$ cat src/rtl/rv32_mem_pkg.sv
// Shared definitions for the RV32 load/store path.
//   F3_*          funct3 width/sign codes for loads and stores
//   lsu_state_e   load/store unit FSM states
//   byte_enables  byte-lane mask for an access of the given size and low address bits
package rv32_mem_pkg;

   localparam logic [2:0] F3_B  = 3'b000;
   localparam logic [2:0] F3_H  = 3'b001;
   localparam logic [2:0] F3_W  = 3'b010;
   localparam logic [2:0] F3_BU = 3'b100;
   localparam logic [2:0] F3_HU = 3'b101;

   typedef enum logic [1:0] {
      ST_IDLE   = 2'd0,
      ST_ACCESS = 2'd1,
      ST_DONE   = 2'd2
   } lsu_state_e;

   // size is funct3[1:0] (00 byte, 01 half, 10 word); lane is addr[1:0].
   function automatic logic [3:0] byte_enables(input logic [1:0] size, input logic [1:0] lane);
      logic [3:0] be;
      case (size)
         2'b00:   be = 4'b0001 << lane;
         2'b01:   be = lane[1] ? 4'b1100 : 4'b0011;
         default: be = 4'b1111;
      endcase
      return be;
   endfunction

endpackage

$ cat src/rtl/lsu_align.sv
// Combinational lane steering for the load/store unit.
//   st_size   in   2   store size (funct3[1:0])
//   st_data   in   32  rs2 value
//   st_wdata  out  32  store data replicated onto every lane it may land in
//   ld_funct3 in   3   load width/sign code
//   ld_lane   in   2   byte offset of the load (addr[1:0])
//   ld_rdata  in   32  aligned memory word
//   ld_value  out  32  selected lane, sign- or zero-extended
module lsu_align
   import rv32_mem_pkg::*;
(
   input  logic [1:0]  st_size,
   input  logic [31:0] st_data,
   output logic [31:0] st_wdata,
   input  logic [2:0]  ld_funct3,
   input  logic [1:0]  ld_lane,
   input  logic [31:0] ld_rdata,
   output logic [31:0] ld_value
);

   logic [31:0] shifted;

   // Replication lets byte enables alone pick the written lane.
   always_comb begin
      // NOTE: every output gets a default first so no path through the case infers a latch.
      st_wdata = st_data;
      case (st_size)
         2'b00:   st_wdata = {4{st_data[7:0]}};
         2'b01:   st_wdata = {2{st_data[15:0]}};
         default: st_wdata = st_data;
      endcase
   end

   // Bring the addressed lane down to bit 0, then extend it.
   assign shifted = ld_rdata >> {ld_lane, 3'b000};

   always_comb begin
      ld_value = shifted;
      case (ld_funct3)
         F3_B:    ld_value = {{24{shifted[7]}},  shifted[7:0]};
         F3_H:    ld_value = {{16{shifted[15]}}, shifted[15:0]};
         F3_BU:   ld_value = {24'd0, shifted[7:0]};
         F3_HU:   ld_value = {16'd0, shifted[15:0]};
         default: ld_value = shifted;
      endcase
   end

endmodule

$ cat src/rtl/load_store_unit.sv
// Load/store unit between register-read/ALU and data memory. Accepts one request
// in IDLE, issues a held word-aligned memory request, and reports completion with
// a one-cycle done pulse; misaligned, illegal and timed-out accesses end with err.
//   clock, reset             rising-edge clock, async active-high reset
//   lsu_valid/lsu_ready      request handshake (ready only in IDLE)
//   is_load, is_store        operation type
//   funct3, addr, store_data request fields
//   load_data, done, err     completion result
//   mem_req/we/addr/be/wdata memory request, held until mem_ack
//   mem_ack, mem_rdata       memory response
module load_store_unit
   import rv32_mem_pkg::*;
#(
   parameter int TIMEOUT_CYCLES = 16
) (
   input  logic        clock,
   input  logic        reset,
   input  logic        lsu_valid,
   output logic        lsu_ready,
   input  logic        is_load,
   input  logic        is_store,
   input  logic [2:0]  funct3,
   input  logic [31:0] addr,
   input  logic [31:0] store_data,
   output logic [31:0] load_data,
   output logic        done,
   output logic        err,
   output logic        mem_req,
   output logic        mem_we,
   output logic [31:0] mem_addr,
   output logic [3:0]  mem_be,
   output logic [31:0] mem_wdata,
   input  logic        mem_ack,
   input  logic [31:0] mem_rdata
);

   localparam int CW = $clog2(TIMEOUT_CYCLES + 1);

   lsu_state_e  state;
   logic [CW-1:0] wait_cnt;
   logic [2:0]  op_funct3;
   logic [1:0]  op_lane;
   logic        op_load;
   logic        legal;
   logic        aligned;
   logic [31:0] st_wdata;
   logic [31:0] ld_value;

   always_comb begin
      legal = 1'b0;
      if (is_load && !is_store)
         legal = (funct3 == F3_B) || (funct3 == F3_H) || (funct3 == F3_W) ||
                 (funct3 == F3_BU) || (funct3 == F3_HU);
      else if (is_store && !is_load)
         legal = (funct3 == F3_B) || (funct3 == F3_H) || (funct3 == F3_W);
   end

   // Only funct3[1:0] decides size; illegal codes are rejected by 'legal' anyway.
   assign aligned = (funct3[1:0] == 2'b01) ? !addr[0] :
                    (funct3[1:0] == 2'b10) ? (addr[1:0] == 2'b00) : 1'b1;

   lsu_align u_align (
      .st_size   (funct3[1:0]),
      .st_data   (store_data),
      .st_wdata  (st_wdata),
      .ld_funct3 (op_funct3),
      .ld_lane   (op_lane),
      .ld_rdata  (mem_rdata),
      .ld_value  (ld_value)
   );

   // NOTE: all state and registered outputs use <= so each flop samples pre-edge values.
   always_ff @(posedge clock or posedge reset) begin
      if (reset) begin
         state     <= ST_IDLE;
         wait_cnt  <= '0;
         op_funct3 <= '0;
         op_lane   <= '0;
         op_load   <= 1'b0;
         lsu_ready <= 1'b1;
         done      <= 1'b0;
         err       <= 1'b0;
         load_data <= '0;
         mem_req   <= 1'b0;
         mem_we    <= 1'b0;
         mem_addr  <= '0;
         mem_be    <= '0;
         mem_wdata <= '0;
      end else begin
         done <= 1'b0;
         case (state)
            ST_IDLE: begin
               if (lsu_valid) begin
                  lsu_ready <= 1'b0;
                  op_funct3 <= funct3;
                  op_lane   <= addr[1:0];
                  op_load   <= is_load;
                  wait_cnt  <= '0;
                  if (legal && aligned) begin
                     state     <= ST_ACCESS;
                     mem_req   <= 1'b1;
                     mem_we    <= is_store;
                     mem_addr  <= {addr[31:2], 2'b00};
                     mem_be    <= byte_enables(funct3[1:0], addr[1:0]);
                     mem_wdata <= is_store ? st_wdata : 32'd0;
                  end else begin
                     state <= ST_DONE;
                     done  <= 1'b1;
                     err   <= 1'b1;
                  end
               end
            end
            ST_ACCESS: begin
               wait_cnt <= wait_cnt + 1'b1;
               // An ack in the cycle the counter would reach the limit still wins.
               if (mem_ack || wait_cnt == CW'(TIMEOUT_CYCLES - 1)) begin
                  state     <= ST_DONE;
                  done      <= 1'b1;
                  err       <= !mem_ack;
                  mem_req   <= 1'b0;
                  mem_we    <= 1'b0;
                  mem_addr  <= '0;
                  mem_be    <= '0;
                  mem_wdata <= '0;
                  if (mem_ack && op_load)
                     load_data <= ld_value;
               end
            end
            default: begin
               state     <= ST_IDLE;
               err       <= 1'b0;
               lsu_ready <= 1'b1;
            end
         endcase
      end
   end

endmodule
$ cat config.mk
export PLATFORM = asap7
export DESIGN_NAME = load_store_unit
export DESIGN_NICKNAME = d
export VERILOG_FILES = /design/src/rtl/rv32_mem_pkg.sv /design/src/rtl/lsu_align.sv /design/src/rtl/load_store_unit.sv
export SDC_FILE = /design/constraint.sdc
export NUM_CORES = 1
export LEC_CHECK = 0
export ABC_CLOCK_PERIOD_IN_PS = 835
export BUFFER_PORTS_ARGS = -buffer_cell BUFx2_ASAP7_75t_R
export CORE_MARGIN = 1
export CORE_UTILIZATION = 49
export CORNER = WC
export CTS_CLUSTER_SIZE = 25
export DETAILED_ROUTE_END_ITERATION = 16
export GPL_TIMING_DRIVEN = 0
export PLACE_DENSITY = 0.9
export RECOVER_POWER = 25
export SLEW_MARGIN = 20
export SYNTH_ARGS = -nofsm -noshare
export SYNTH_HDL_FRONTEND = slang
export SYNTH_HIERARCHICAL = 1
export SYNTH_MINIMUM_KEEP_SIZE = 0
export SYNTH_SLANG_ARGS = --single-unit
export TNS_END_PERCENT = 10
$ cat constraint.sdc
# times in ps, capacitances in fF
create_clock -name clock -period 835 [get_ports clock]
set_clock_uncertainty 10 [all_clocks]
set_input_delay 125.25 -clock clock [delete_from_list [all_inputs] [get_ports clock]]
set_output_delay 125.25 -clock clock [all_outputs]
set_load 2 [all_outputs]
[After elaboration in Yosys (flattened, before gate mapping)]
Cells that the tools add are included.
W data, S select, Z words.
Storage, ports and cells
  input bits: 105
  output and inout bits: 105
  register bits: 118
Operators by class
  bitwise operators: 1
  shift-type cells: 2
  add/subtract/negate cells: 1
  reductions and logical operators: 26
  equality and inequality tests: 15
  mux-type cells: 43
Operator list (count)
  $mux W32: 6
  $pmux W32 S2: 3
  $pmux W32 S4: 1
  $shr A32 B5 Y32: 1
  $mux W1: 16
  $mux W4: 4
  $pmux W4 S2: 2
  $eq A3 B3 Y1 const B: 4
  $pmux W1 S2: 5
  $pmux W5 S2: 1
  $ne A2 B2 Y1 const B: 4
  $reduce_and A2 Y1: 4
  $eq A3 B1 Y1 const B: 2
  $logic_not A2 Y1: 3
  $logic_not A3 Y1: 2
  $mux W2: 3
  $reduce_and A3 Y1: 2
  $add A5 B1 Y5 const B: 1
  $eq A5 B4 Y1 const B: 1
  $logic_or A1 B1 Y1: 5
  $mux W5: 1
  $eq A2 B1 Y1 const B: 2
  $logic_and A1 B1 Y1: 4
  $logic_not A1 Y1: 4
  7 further kinds: 7

[Longest topological paths before layout]
Gate-level depths: netlist of the first run.
  depth after elaboration: 10
  depth in mapped cells: 7
  mapped depth without buffers: 6

[Cells and area by module]
Netlist of the first run, hierarchy kept.
By module, submodules not included
  load_store_unit: cells each 491, area an instance 75.408 um^2, instances 1
  lsu_align: cells each 210, area an instance 19.275 um^2, instances 1

[Worst setup path after synthesis of the first run]
No wires, ideal clock.
  path kind: input to register
  start point: input funct3[0]
  end point: register mem_wdata[20]
  arrival time: 395.5 ps
  stages: 6
  setup slack: 395.2 ps
  setup time: 34.3 ps
  path through: OR4x1 NAND2x1 AND4x1 AND3x1 BUFx3 AO22x2
Between the ends
  cells in the longest elaborated chain, start to end: 9
  elaborated cells between the ends (all ways): 24
  classes of those cells: eq/ne (7); mux (9); reduce/logical (8)
Ends and longest elaborated chain
  start, declared: line load_store_unit.sv:22  | input logic [2:0] funct3,
  $eq A3 B1 Y1 or $logic_not A3 Y1 (tied branches): line load_store_unit.sv:52, load_store_unit.sv:55
  $logic_or A1 B1 Y1 (2 in a row): line load_store_unit.sv:52, load_store_unit.sv:55
  $logic_or A1 B1 Y1: line load_store_unit.sv:52  | legal = (funct3 == F3_B) || (funct3 == F3_H) || (funct3 == F3_W) ||
  $logic_or A1 B1 Y1: line load_store_unit.sv:53  | (funct3 == F3_BU) || (funct3 == F3_HU);
  $mux W1: line load_store_unit.sv:51  | if (is_load && !is_store)
  $logic_and A1 B1 Y1: line load_store_unit.sv:99  | if (legal && aligned) begin
  $ne A2 B2 Y1 (no line)
  $reduce_and A4 Y1 (no line)
  end signal, assigned: line load_store_unit.sv:105  | mem_wdata <= is_store ? st_wdata : 32'd0;
  end, declared: line load_store_unit.sv:32  | output logic [31:0] mem_wdata,
Several ways; a longest one is shown, not always the timed one. The select of a mux whose other input is x is not followed.
A chain may end at the register's enable or synchronous reset.

==> run_results.csv, run 1 <==
group,metric,value,unit
outcome,run_status,"complete, but fails checks",
outcome,violations,"slew limit",
timing,fin_hold_ws,16.8,ps
final_layout,drive_gt1_frac,0.457,
clocking,cts_tree,"built",
pwr,pwr-share-seq,0.313,
worst_setup_path,cp_common_cell,"BUFx2",
global_route,overflow,0,
pwr,combPwrFrac,0.492,
place,io_buffers,207,
logic_synthesis,synth_xor_area_frac,0,
clocking,cts_root_buf,"BUFx4",
timing,timing.final.ws_setup,249,ps
floorplanning,die-area,253,um^2
place,placedCellCount,1128,
floorplanning,core.rowCount,51,
route,drc,0,
logic_synthesis,ys_ff_latch,116,
logic_synthesis,synthDistinctLibCells,31,
timing,rsz0062_at_grt,"no",
logic_synthesis,ys.flop_type,"DFFASRHQNx1",
pwr,peakVddDrop,1780,uV
worst_hold_path,min_path_type,"in -> reg",
job,cap_violations,0,
timing,fmax,1.71,GHz
clocking,clk_latency,123,ps
floorplanning,die_h,15.9,um
logic_synthesis,synth_fa_ha_area_frac,0,
clocking,cts_setup_buffers,0,
worst_setup_path,cp_top_family,"buffers and inverters",
logic_synthesis,synth_commonest_cells,"INVx1, DFFASRHQNx1, AO21x1",
clocking,cts_buffer_depth,2,
floorplanning,die_w,15.9,um
route,drtAntennaViolNets,0,
global_route,grt_max_degree,48,
logic_synthesis,yosys_warnings,33,
clocking,cts_resized,0,
logic_synthesis,yosysTopAreaCell,"DFFASRHQNx1",
floorplanning,start_util,0.497,
route,drt_iter0_drc,262,
timing,slew_headroom,-0.645,
worst_setup_path,startpoint_type,"primary input",
worst_setup_path,cp_num_buf_inv,4,
logic_synthesis,synth_comb_area_leader,"compound AO/OA/AOI/OAI gates",
final_layout,area_growth,30.4,%
pwr,power_switching,0.256,mW
route,via_per_inst,6.66,
pwr,switching_share,0.353,
timing,fin_setup_tns,0,ps
timing,worst_pin_slew,526,ps
logic_synthesis,synth_compound_area_frac,0.268,
logic_synthesis,ys_seq_area_frac,0.464,
clocking,htreeDepth,4,
route,routedWlPerCell,2.00,um
route,wl,2320,um
final_layout,final_cells,1160,
global_route,grt_pass1_vias,7194,
final_layout,nets,1150,
global_route,grt_first_pass_wirelength,3560,um
floorplanning,io_pins,210,
logic_synthesis,async_flop_share,1.00,
timing,drv_slew,86,
logic_synthesis,syn_area,94.7,um^2
floorplanning,core_area,190,um^2
final_layout,fin_util,0.648,
timing,setup_viol,0,
logic_synthesis,yosys-top-cells-area,"DFFASRHQNx1, AO21x1, INVx1",
clocking,cts_hold_buffers,0,
worst_setup_path,cp_slowest_stage_delay,231,ps
final_layout,n_antenna_cell,0,
place,dp_hpwl,1800,um
timing,min_period,586,ps
worst_setup_path,crit_arrival,715,ps
clocking,cts.sinks,116,
logic_synthesis,syn_avg_cell_area,0.135,um^2
worst_setup_path,cp-end-kind,"asynchronous set/reset pin",
logic_synthesis,synth.top_cell.area_share,0.464,
clocking,path_clk_slew,22,ps
clocking,numCtsBuffers,17,
worst_setup_path,critPathRequiredTime,964,ps
pwr,p_int,0.469,mW
worst_setup_path,crit_path_top_delay_cell,"BUFx2",
pwr,power.density,5880,nW/um^2
logic_synthesis,synth_most_common_cell,"INVx1",
timing,period_share,0.702,
worst_setup_path,crit_fanout,47,
place,gp_congestion,0.647,
route,first_pass_iters,4,
route,vias,7728,
place,place_ws,308,ps
global_route,track_usage,0.112,
timing,hold_violations,0,
pwr,p_leak,1280,nW
worst_setup_path,path_class,"in -> async",
pwr,clkPwrFrac,0.194,
worst_setup_path,crit_chain,"BUFx2, INVx1, BUFx2, BUFx16f",
logic_synthesis,yosys.area_share.simple,0.128,
logic_synthesis,syn_inst,701,
per-layer routing:
metal | wire, um | track usage | vias up
M7 | 0 | 0 | -
M1 | - | - | 2874
M5 | 127 | 0.0451 | 0
M4 | 432 | 0.0707 | 124
M2 | 746 | 0.238 | 4051
M3 | 1020 | 0.204 | 679
M6 | 0 | 0 | 0
cell usage in the layout, fill, tap and decap left out, types with 2 or more instances in the layout:
cell type / instances
BUFx3: 26
INVx3: 2
INVx1: 125
DFFASRHQNx1: 116
NOR2x1: 7
TIEHIx1: 116
AO22x1: 2
AO22x2: 30
INVx5: 4
OR2x2: 4
BUFx12f: 2
NAND2x1: 43
AO21x1: 89
BUFx2: 261
AND2x2: 59
BUFx10: 18
AO32x1: 36
OAI21x1: 2
AND3x1: 17
INVx6: 2
AO221x1: 11
TIELOx1: 2
AO221x2: 7
OR4x1: 3
INVx4: 3
BUFx6f: 6
OA21x2: 51
OR3x1: 3
registers in the layout, indices dropped and copies added (netlist names):
register   cells
done           1
err            1
load_data     32
lsu_ready      1
mem_addr      30
mem_be         4
mem_req        1
mem_wdata     32
mem_we         1
op_funct3      3
op_lane        2
op_load        1
state          2
wait_cnt       5
per-stage QoR:
| stage | power [mW] | area (um^2) |
|---|---|---|
| after floorplan | 0.489 | 99.8 |
| after global placement | 0.580 | 118 |
| after detailed placement | 0.587 | 119 |
| after CTS | 0.728 | 124 |
| after global routing | 0.751 | 123 |
| final | 0.726 | 123 |
final timing paths:
path | start | end | depth (start not counted) | slack, ps
max in group clock | state[0] | load_data[23] | 7 | 351
worst max-delay path | reset | mem_be[2] | 4 | 249
worst min-delay path | mem_ack | err | 2 | 17
worst max register to register | state[0] | load_data[23] | 7 | 351
min in group asynchronous | reset | load_data[2] | 2 | 133
worst min register to register | err | err | 1 | 83
layout make-up:
| class | count | area, um^2 |
|---|---|---|
| timing repair buffer | 209 | 15.5 |
| clock buffer | 20 | 3.85 |
| clock inverter | 12 | 1.37 |
| fill | 954 | 66.9 |
| buffer | 87 | 7.58 |
| tie | 118 | 5.16 |
| inverter | 126 | 5.53 |
| multi-input combinational | 370 | 37.5 |
| tap | 102 | 2.97 |
| sequential | 116 | 44.0 |
power by group through the flow:
stage	Clock (mW)	Sequential [mW]	Combinational (mW)
2_1_floorplan	0	0.226	0.263
6_report	0.141	0.228	0.358
4_1_cts	0.142	0.228	0.358
3_5_place_dp	0	0.230	0.357
5_1_grt	0.146	0.231	0.374
3_3_place_gp	0	0.229	0.351
logic make-up after synthesis:
group | Yosys count
AO/OA/AOI/OAI | 232
buffers and inverters | 213
flip-flops | 116
other | 2
AND/OR/NAND/NOR | 138
(Power assumes the default switching activity.)
==> run 2, diff against run 1 <==
--- a/config.mk
+++ b/config.mk
@@ -5,7 +5,7 @@
 export SDC_FILE = /design/constraint.sdc
 export NUM_CORES = 1
 export LEC_CHECK = 0
-export ABC_CLOCK_PERIOD_IN_PS = 835
+export ABC_CLOCK_PERIOD_IN_PS = 480
 export BUFFER_PORTS_ARGS = -buffer_cell BUFx2_ASAP7_75t_R
 export CORE_MARGIN = 1
 export CORE_UTILIZATION = 49
==> constraint.sdc (replaced) <==
# times in ps, capacitances in fF
create_clock -name clock -period 480 [get_ports clock]
set_clock_uncertainty 10 [all_clocks]
set_input_delay 72 -clock clock [delete_from_list [all_inputs] [get_ports clock]]
set_output_delay 72 -clock clock [all_outputs]
set_load 2 [all_outputs]
==> run_results.csv, run 2 (synthesis gave the netlist of run 1 again) <==
group,metric,value,unit
outcome,run_status,"complete, but fails checks",
outcome,violations,"slew limit",
route,drc,0,
route,wl,2490,um
place,io_buffers,207,
timing,rsz0062_at_grt,"yes",
worst_setup_path,reg2reg_depth,7,
global_route,track_usage,0.120,
final_layout,largestRegisters,"load_data: 32 flops, mem_wdata: 32 flops, mem_addr: 30 flops",
timing,setup_viol,0,
timing,timing.final.ws_setup,6.47,ps
timing,fmax,2.11,GHz
worst_setup_path,cp-end-kind,"flip-flop",
job,cap_violations,0,
worst_setup_path,startpoint_type,"flip-flop",
final_layout,nets,1195,
floorplanning,core.rowCount,51,
pwr,p_total,1.28,mW
route,via_per_inst,6.74,
global_route,grt_pass1_vias,7427,
clocking,clk_latency,122,ps
route,drt_iter0_drc,290,
timing,period_share,0.987,
place,place_ws,6.43,ps
worst_setup_path,critPathRequiredTime,582,ps
timing,drv_slew,48,
worst_setup_path,crit_fanout,10,
pwr,p_leak,1330,nW
worst_hold_path,hold_depth,3,
floorplanning,core_area,190,um^2
place,placed_area,119,um^2
clocking,cts_tree,"built",
timing,hold_violations,0,
worst_hold_path,min_path_type,"in -> reg",
clocking,path_clk_slew,21,ps
floorplanning,die-area,253,um^2
place,dp_hpwl,1800,um
global_route,overflow,0,
floorplanning,io_pins,210,
timing,worst_pin_slew,324,ps
global_route,grt_first_pass_wirelength,3770,um
timing,slew_headroom,-0.0135,
route,vias,8122,
route,drtAntennaViolNets,0,
pwr,power.density,10100,nW/um^2
clocking,cts_root_buf,"BUFx4",
pwr,peakVddDrop,3090,uV
final_layout,area_growth,33.9,%
timing,fin_hold_ws,7.89,ps
final_layout,drive_gt1_frac,0.481,
final_layout,n_antenna_cell,0,
route,routedWlPerCell,2.07,um
final_layout,mostFrequentLayoutCells,"BUFx2, INVx1, DFFASRHQNx1, TIEHIx1, AO21x1",
clocking,numCtsBuffers,17,
floorplanning,die_w,15.9,um
clocking,cts.sinks,116,
place,gp_congestion,0.647,
timing,fin_setup_tns,0,ps
floorplanning,start_util,0.497,
timing,min_period,474,ps
final_layout,mostFrequentLayoutCell,"BUFx2",
worst_setup_path,crit_arrival,576,ps
route,first_pass_iters,4,
worst_setup_path,rrSetupSlack,6,ps
final_layout,final_cell_area,127,um^2
global_route,grt_max_degree,48,
floorplanning,die_h,15.9,um
clocking,htreeDepth,4,
worst_setup_path,path_class,"reg -> reg",
clocking,cts_buffer_depth,2,
[run 2: worst max-delay path, cell delays in order, from the launching register on]
cell         delay [ps]
DFFASRHQNx1         127
OR4x1                67
OA21x2               44
AOI21x1              23
OAI21x1              51
BUFx6f               53
AO32x1               55
BUFx3                31
[run 2: repair_timing]
action | in CTS | in global routing
endpoints found under the setup margin | 0 | 31
hold buffers | 42 | 3
setup buffers | 0 | 0
endpoints found under the hold margin | 77 | 4
gates resized for setup | 0 | 2
[run 2: power by group]
group	internal [mW]	total [mW]	switching, mW
clock network	0.141	0.246	0.104
logic	0.330	0.633	0.302
registers	0.347	0.397	0.0492
[run 2: cell type report]
type / instances / area, um^2
tap: 102 / 2.97
clock inverter: 12 / 1.37
sequential: 116 / 44.0
clock buffer: 20 / 3.85
multi-input combinational: 370 / 37.5
fill: 907 / 63.5
timing repair buffer: 254 / 18.8
inverter: 126 / 5.63
tie: 118 / 5.16
buffer: 87 / 7.58
[run 2: per-stage QoR]
| step | util | std cells |
|---|---|---|
| 6_report | 0.666 | 1205 |
| 3_3_place_gp | 0.619 | 1126 |
| 3_5_place_dp | 0.623 | 1128 |
| 5_1_grt | 0.666 | 1205 |
| 2_1_floorplan | - | 817 |
| 4_1_cts | 0.667 | 1202 |
[run 2: final timing paths]
path	end	start
max	mem_addr[26]	wait_cnt[0]
min	mem_wdata[1]	store_data[1]
max reg2reg	mem_addr[26]	wait_cnt[0]
min reg2reg	err	err
max in group asynchronous	mem_addr[29]	reset
min in group asynchronous	load_data[2]	reset
[run 2: per-layer routing]
layer | share of wire | wire length [um] | GRT usage
M4 | 0.18 | 457 | 0.0653
M3 | 0.47 | 1170 | 0.234
M6 | 0 | 0 | 0
M2 | 0.30 | 747 | 0.248
M5 | 0.048 | 120 | 0.0438
M7 | 0 | 0 | 0
==> run 3, diff against run 2 <==
--- a/config.mk
+++ b/config.mk
@@ -15,6 +15,7 @@
 export GPL_TIMING_DRIVEN = 0
 export PLACE_DENSITY = 0.9
 export RECOVER_POWER = 25
+export SETUP_SLACK_MARGIN = 15.0
 export SLEW_MARGIN = 20
 export SYNTH_ARGS = -nofsm -noshare
 export SYNTH_HDL_FRONTEND = slang
==> run_results.csv, run 3 (synthesis gave the netlist of run 1 again) <==
group,metric,value,unit
final_layout,nets,1201,
global_route,track_usage,0.120,
global_route,grt_first_pass_wirelength,3770,um
route,via_per_inst,6.70,
worst_setup_path,cp-end-kind,"flip-flop",
worst_setup_path,startpoint_type,"flip-flop",
timing,setup_viol,0,
global_route,overflow,0,
route,drt_iter0_drc,247,
final_layout,largestRegisters,"load_data: 32 flops, mem_wdata: 32 flops, mem_addr: 30 flops",
clocking,htreeDepth,4,
route,drc,0,
worst_hold_path,holdPathEnd,"op_lane[1]",
place,place_ws,6.43,ps
pwr,power.density,10000,nW/um^2
clocking,cts_root_buf,"BUFx4",
clocking,numCtsBuffers,17,
job,cap_violations,0,
clocking,cts_tree,"built",
place,io_buffers,207,
timing,slew_headroom,-0.0251,
outcome,run_status,"complete, but fails checks",
global_route,grt_pass1_vias,7426,
final_layout,n_antenna_cell,0,
timing,timing.final.ws_setup,22.5,ps
worst_setup_path,crit_arrival,560,ps
floorplanning,die_w,15.9,um
global_route,grt_max_degree,48,
timing,period_share,0.953,
floorplanning,die-area,253,um^2
place,placedCellCount,1128,
route,vias,8110,
floorplanning,core_area,190,um^2
worst_setup_path,path_class,"reg -> reg",
final_layout,area_growth,34.4,%
worst_hold_path,hold_depth,4,
timing,fin_hold_ws,7.26,ps
pwr,p_leak,1340,nW
place,dp_hpwl,1800,um
floorplanning,core.rowCount,51,
worst_setup_path,r2r-end,"mem_addr[26]",
timing,rsz0062_at_grt,"no",
route,wl,2500,um
final_layout,drive_gt1_frac,0.485,
route,routedWlPerCell,2.06,um
pwr,peakVddDrop,3070,uV
clocking,cts_buffer_depth,2,
floorplanning,die_h,15.9,um
worst_hold_path,worstHoldStart,"addr[1]",
final_layout,final_cells,1211,
final_layout,mostFrequentLayoutCell,"BUFx2",
worst_setup_path,reg2reg_depth,7,
timing,worst_pin_slew,328,ps
place,gp_congestion,0.647,
outcome,violations,"slew limit",
worst_setup_path,timing.rr.start,"wait_cnt[3]",
worst_hold_path,min_path_type,"in -> reg",
clocking,cts.sinks,116,
worst_setup_path,rrSetupSlack,22,ps
final_layout,mostFrequentLayoutCells,"BUFx2, INVx1, DFFASRHQNx1, TIEHIx1, AO21x1",
timing,hold_violations,0,
clocking,path_clk_slew,22,ps
route,first_pass_iters,4,
floorplanning,io_pins,210,
worst_setup_path,critPathRequiredTime,583,ps
clocking,clk_latency,123,ps
floorplanning,start_util,0.497,
timing,fmax,2.19,GHz
timing,min_period,458,ps
route,drtAntennaViolNets,0,
timing,drv_slew,48,
worst_setup_path,crit_fanout,10,
## run 3: how the worst max path moves through the flow
stage,to,startpoint,cells past startpoint
2_1_floorplan,load_data[19],state[0],7
3_3_place_gp,lsu_ready,reset,2
3_5_place_dp,load_data[22],state[0],7
4_1_cts,mem_addr[29],wait_cnt[0],7
5_1_grt,load_data[20],state[0],7
6_report,mem_addr[26],wait_cnt[3],7
## run 3: area by class of cell
| cell class | count | area (um^2) |
|---|---|---|
| Tap cell | 102 | 2.97 |
| Clock inverter | 12 | 1.37 |
| Timing Repair Buffer | 260 | 19.2 |
| Multi-Input combinational cell | 370 | 37.5 |
| Inverter | 126 | 5.64 |
| Buffer | 87 | 7.58 |
| Tie cell | 118 | 5.16 |
| Sequential cell | 116 | 44.0 |
| Clock buffer | 20 | 3.85 |
| Fill cell | 908 | 63.1 |
## run 3: report_power, final
part           leakage, nW  internal (mW)  switching, mW
logic                  980          0.332          0.303
clock network         98.5          0.141          0.104
registers              257          0.347         0.0486
total                 1340          0.821          0.456
## run 3: repair_timing
action                                  CTS  global route
gates cloned                              0             0
resized for setup                         1             2
hold endpoints to repair                 77             4
setup buffers                             0             6
hold buffers                             42             3
endpoints found under the setup margin   28            61
## run 3: worst max-delay path, cell delays in order (launching register included)
cell and delay [ps]:
DFFASRHQNx1 115, OR4x1 66, OA21x2 44, AOI21x1 23
OAI21x1 49, BUFx6f 53, AO32x1 55, BUFx3 31
## run 3: stage by stage
| stage | TNS [ps] | total power, mW | utilization | instance area (um^2) |
|---|---|---|---|---|
| 2_1_floorplan | 0 | 0.850 | - | 99.8 |
| 3_3_place_gp | -76.0 | 1.01 | 0.619 | 118 |
| 6_report | 0 | 1.28 | 0.669 | 127 |
| 4_1_cts | 0 | 1.27 | 0.667 | 127 |
| 3_5_place_dp | 0 | 1.02 | 0.623 | 119 |
| 5_1_grt | 0 | 1.32 | 0.669 | 127 |
## run 3: per-layer routing
| layer | wire length, um | share of wire | vias to the layer above | track usage |
|---|---|---|---|---|
| M1 | - | - | 2976 | - |
| M2 | 743 | 0.30 | 4174 | 0.248 |
| M3 | 1170 | 0.47 | 826 | 0.234 |
| M4 | 458 | 0.18 | 132 | 0.0653 |
| M5 | 121 | 0.048 | 2 | 0.0438 |
| M6 | 1 | 0.00040 | 0 | 0 |
| M7 | 0 | 0 | - | 0 |
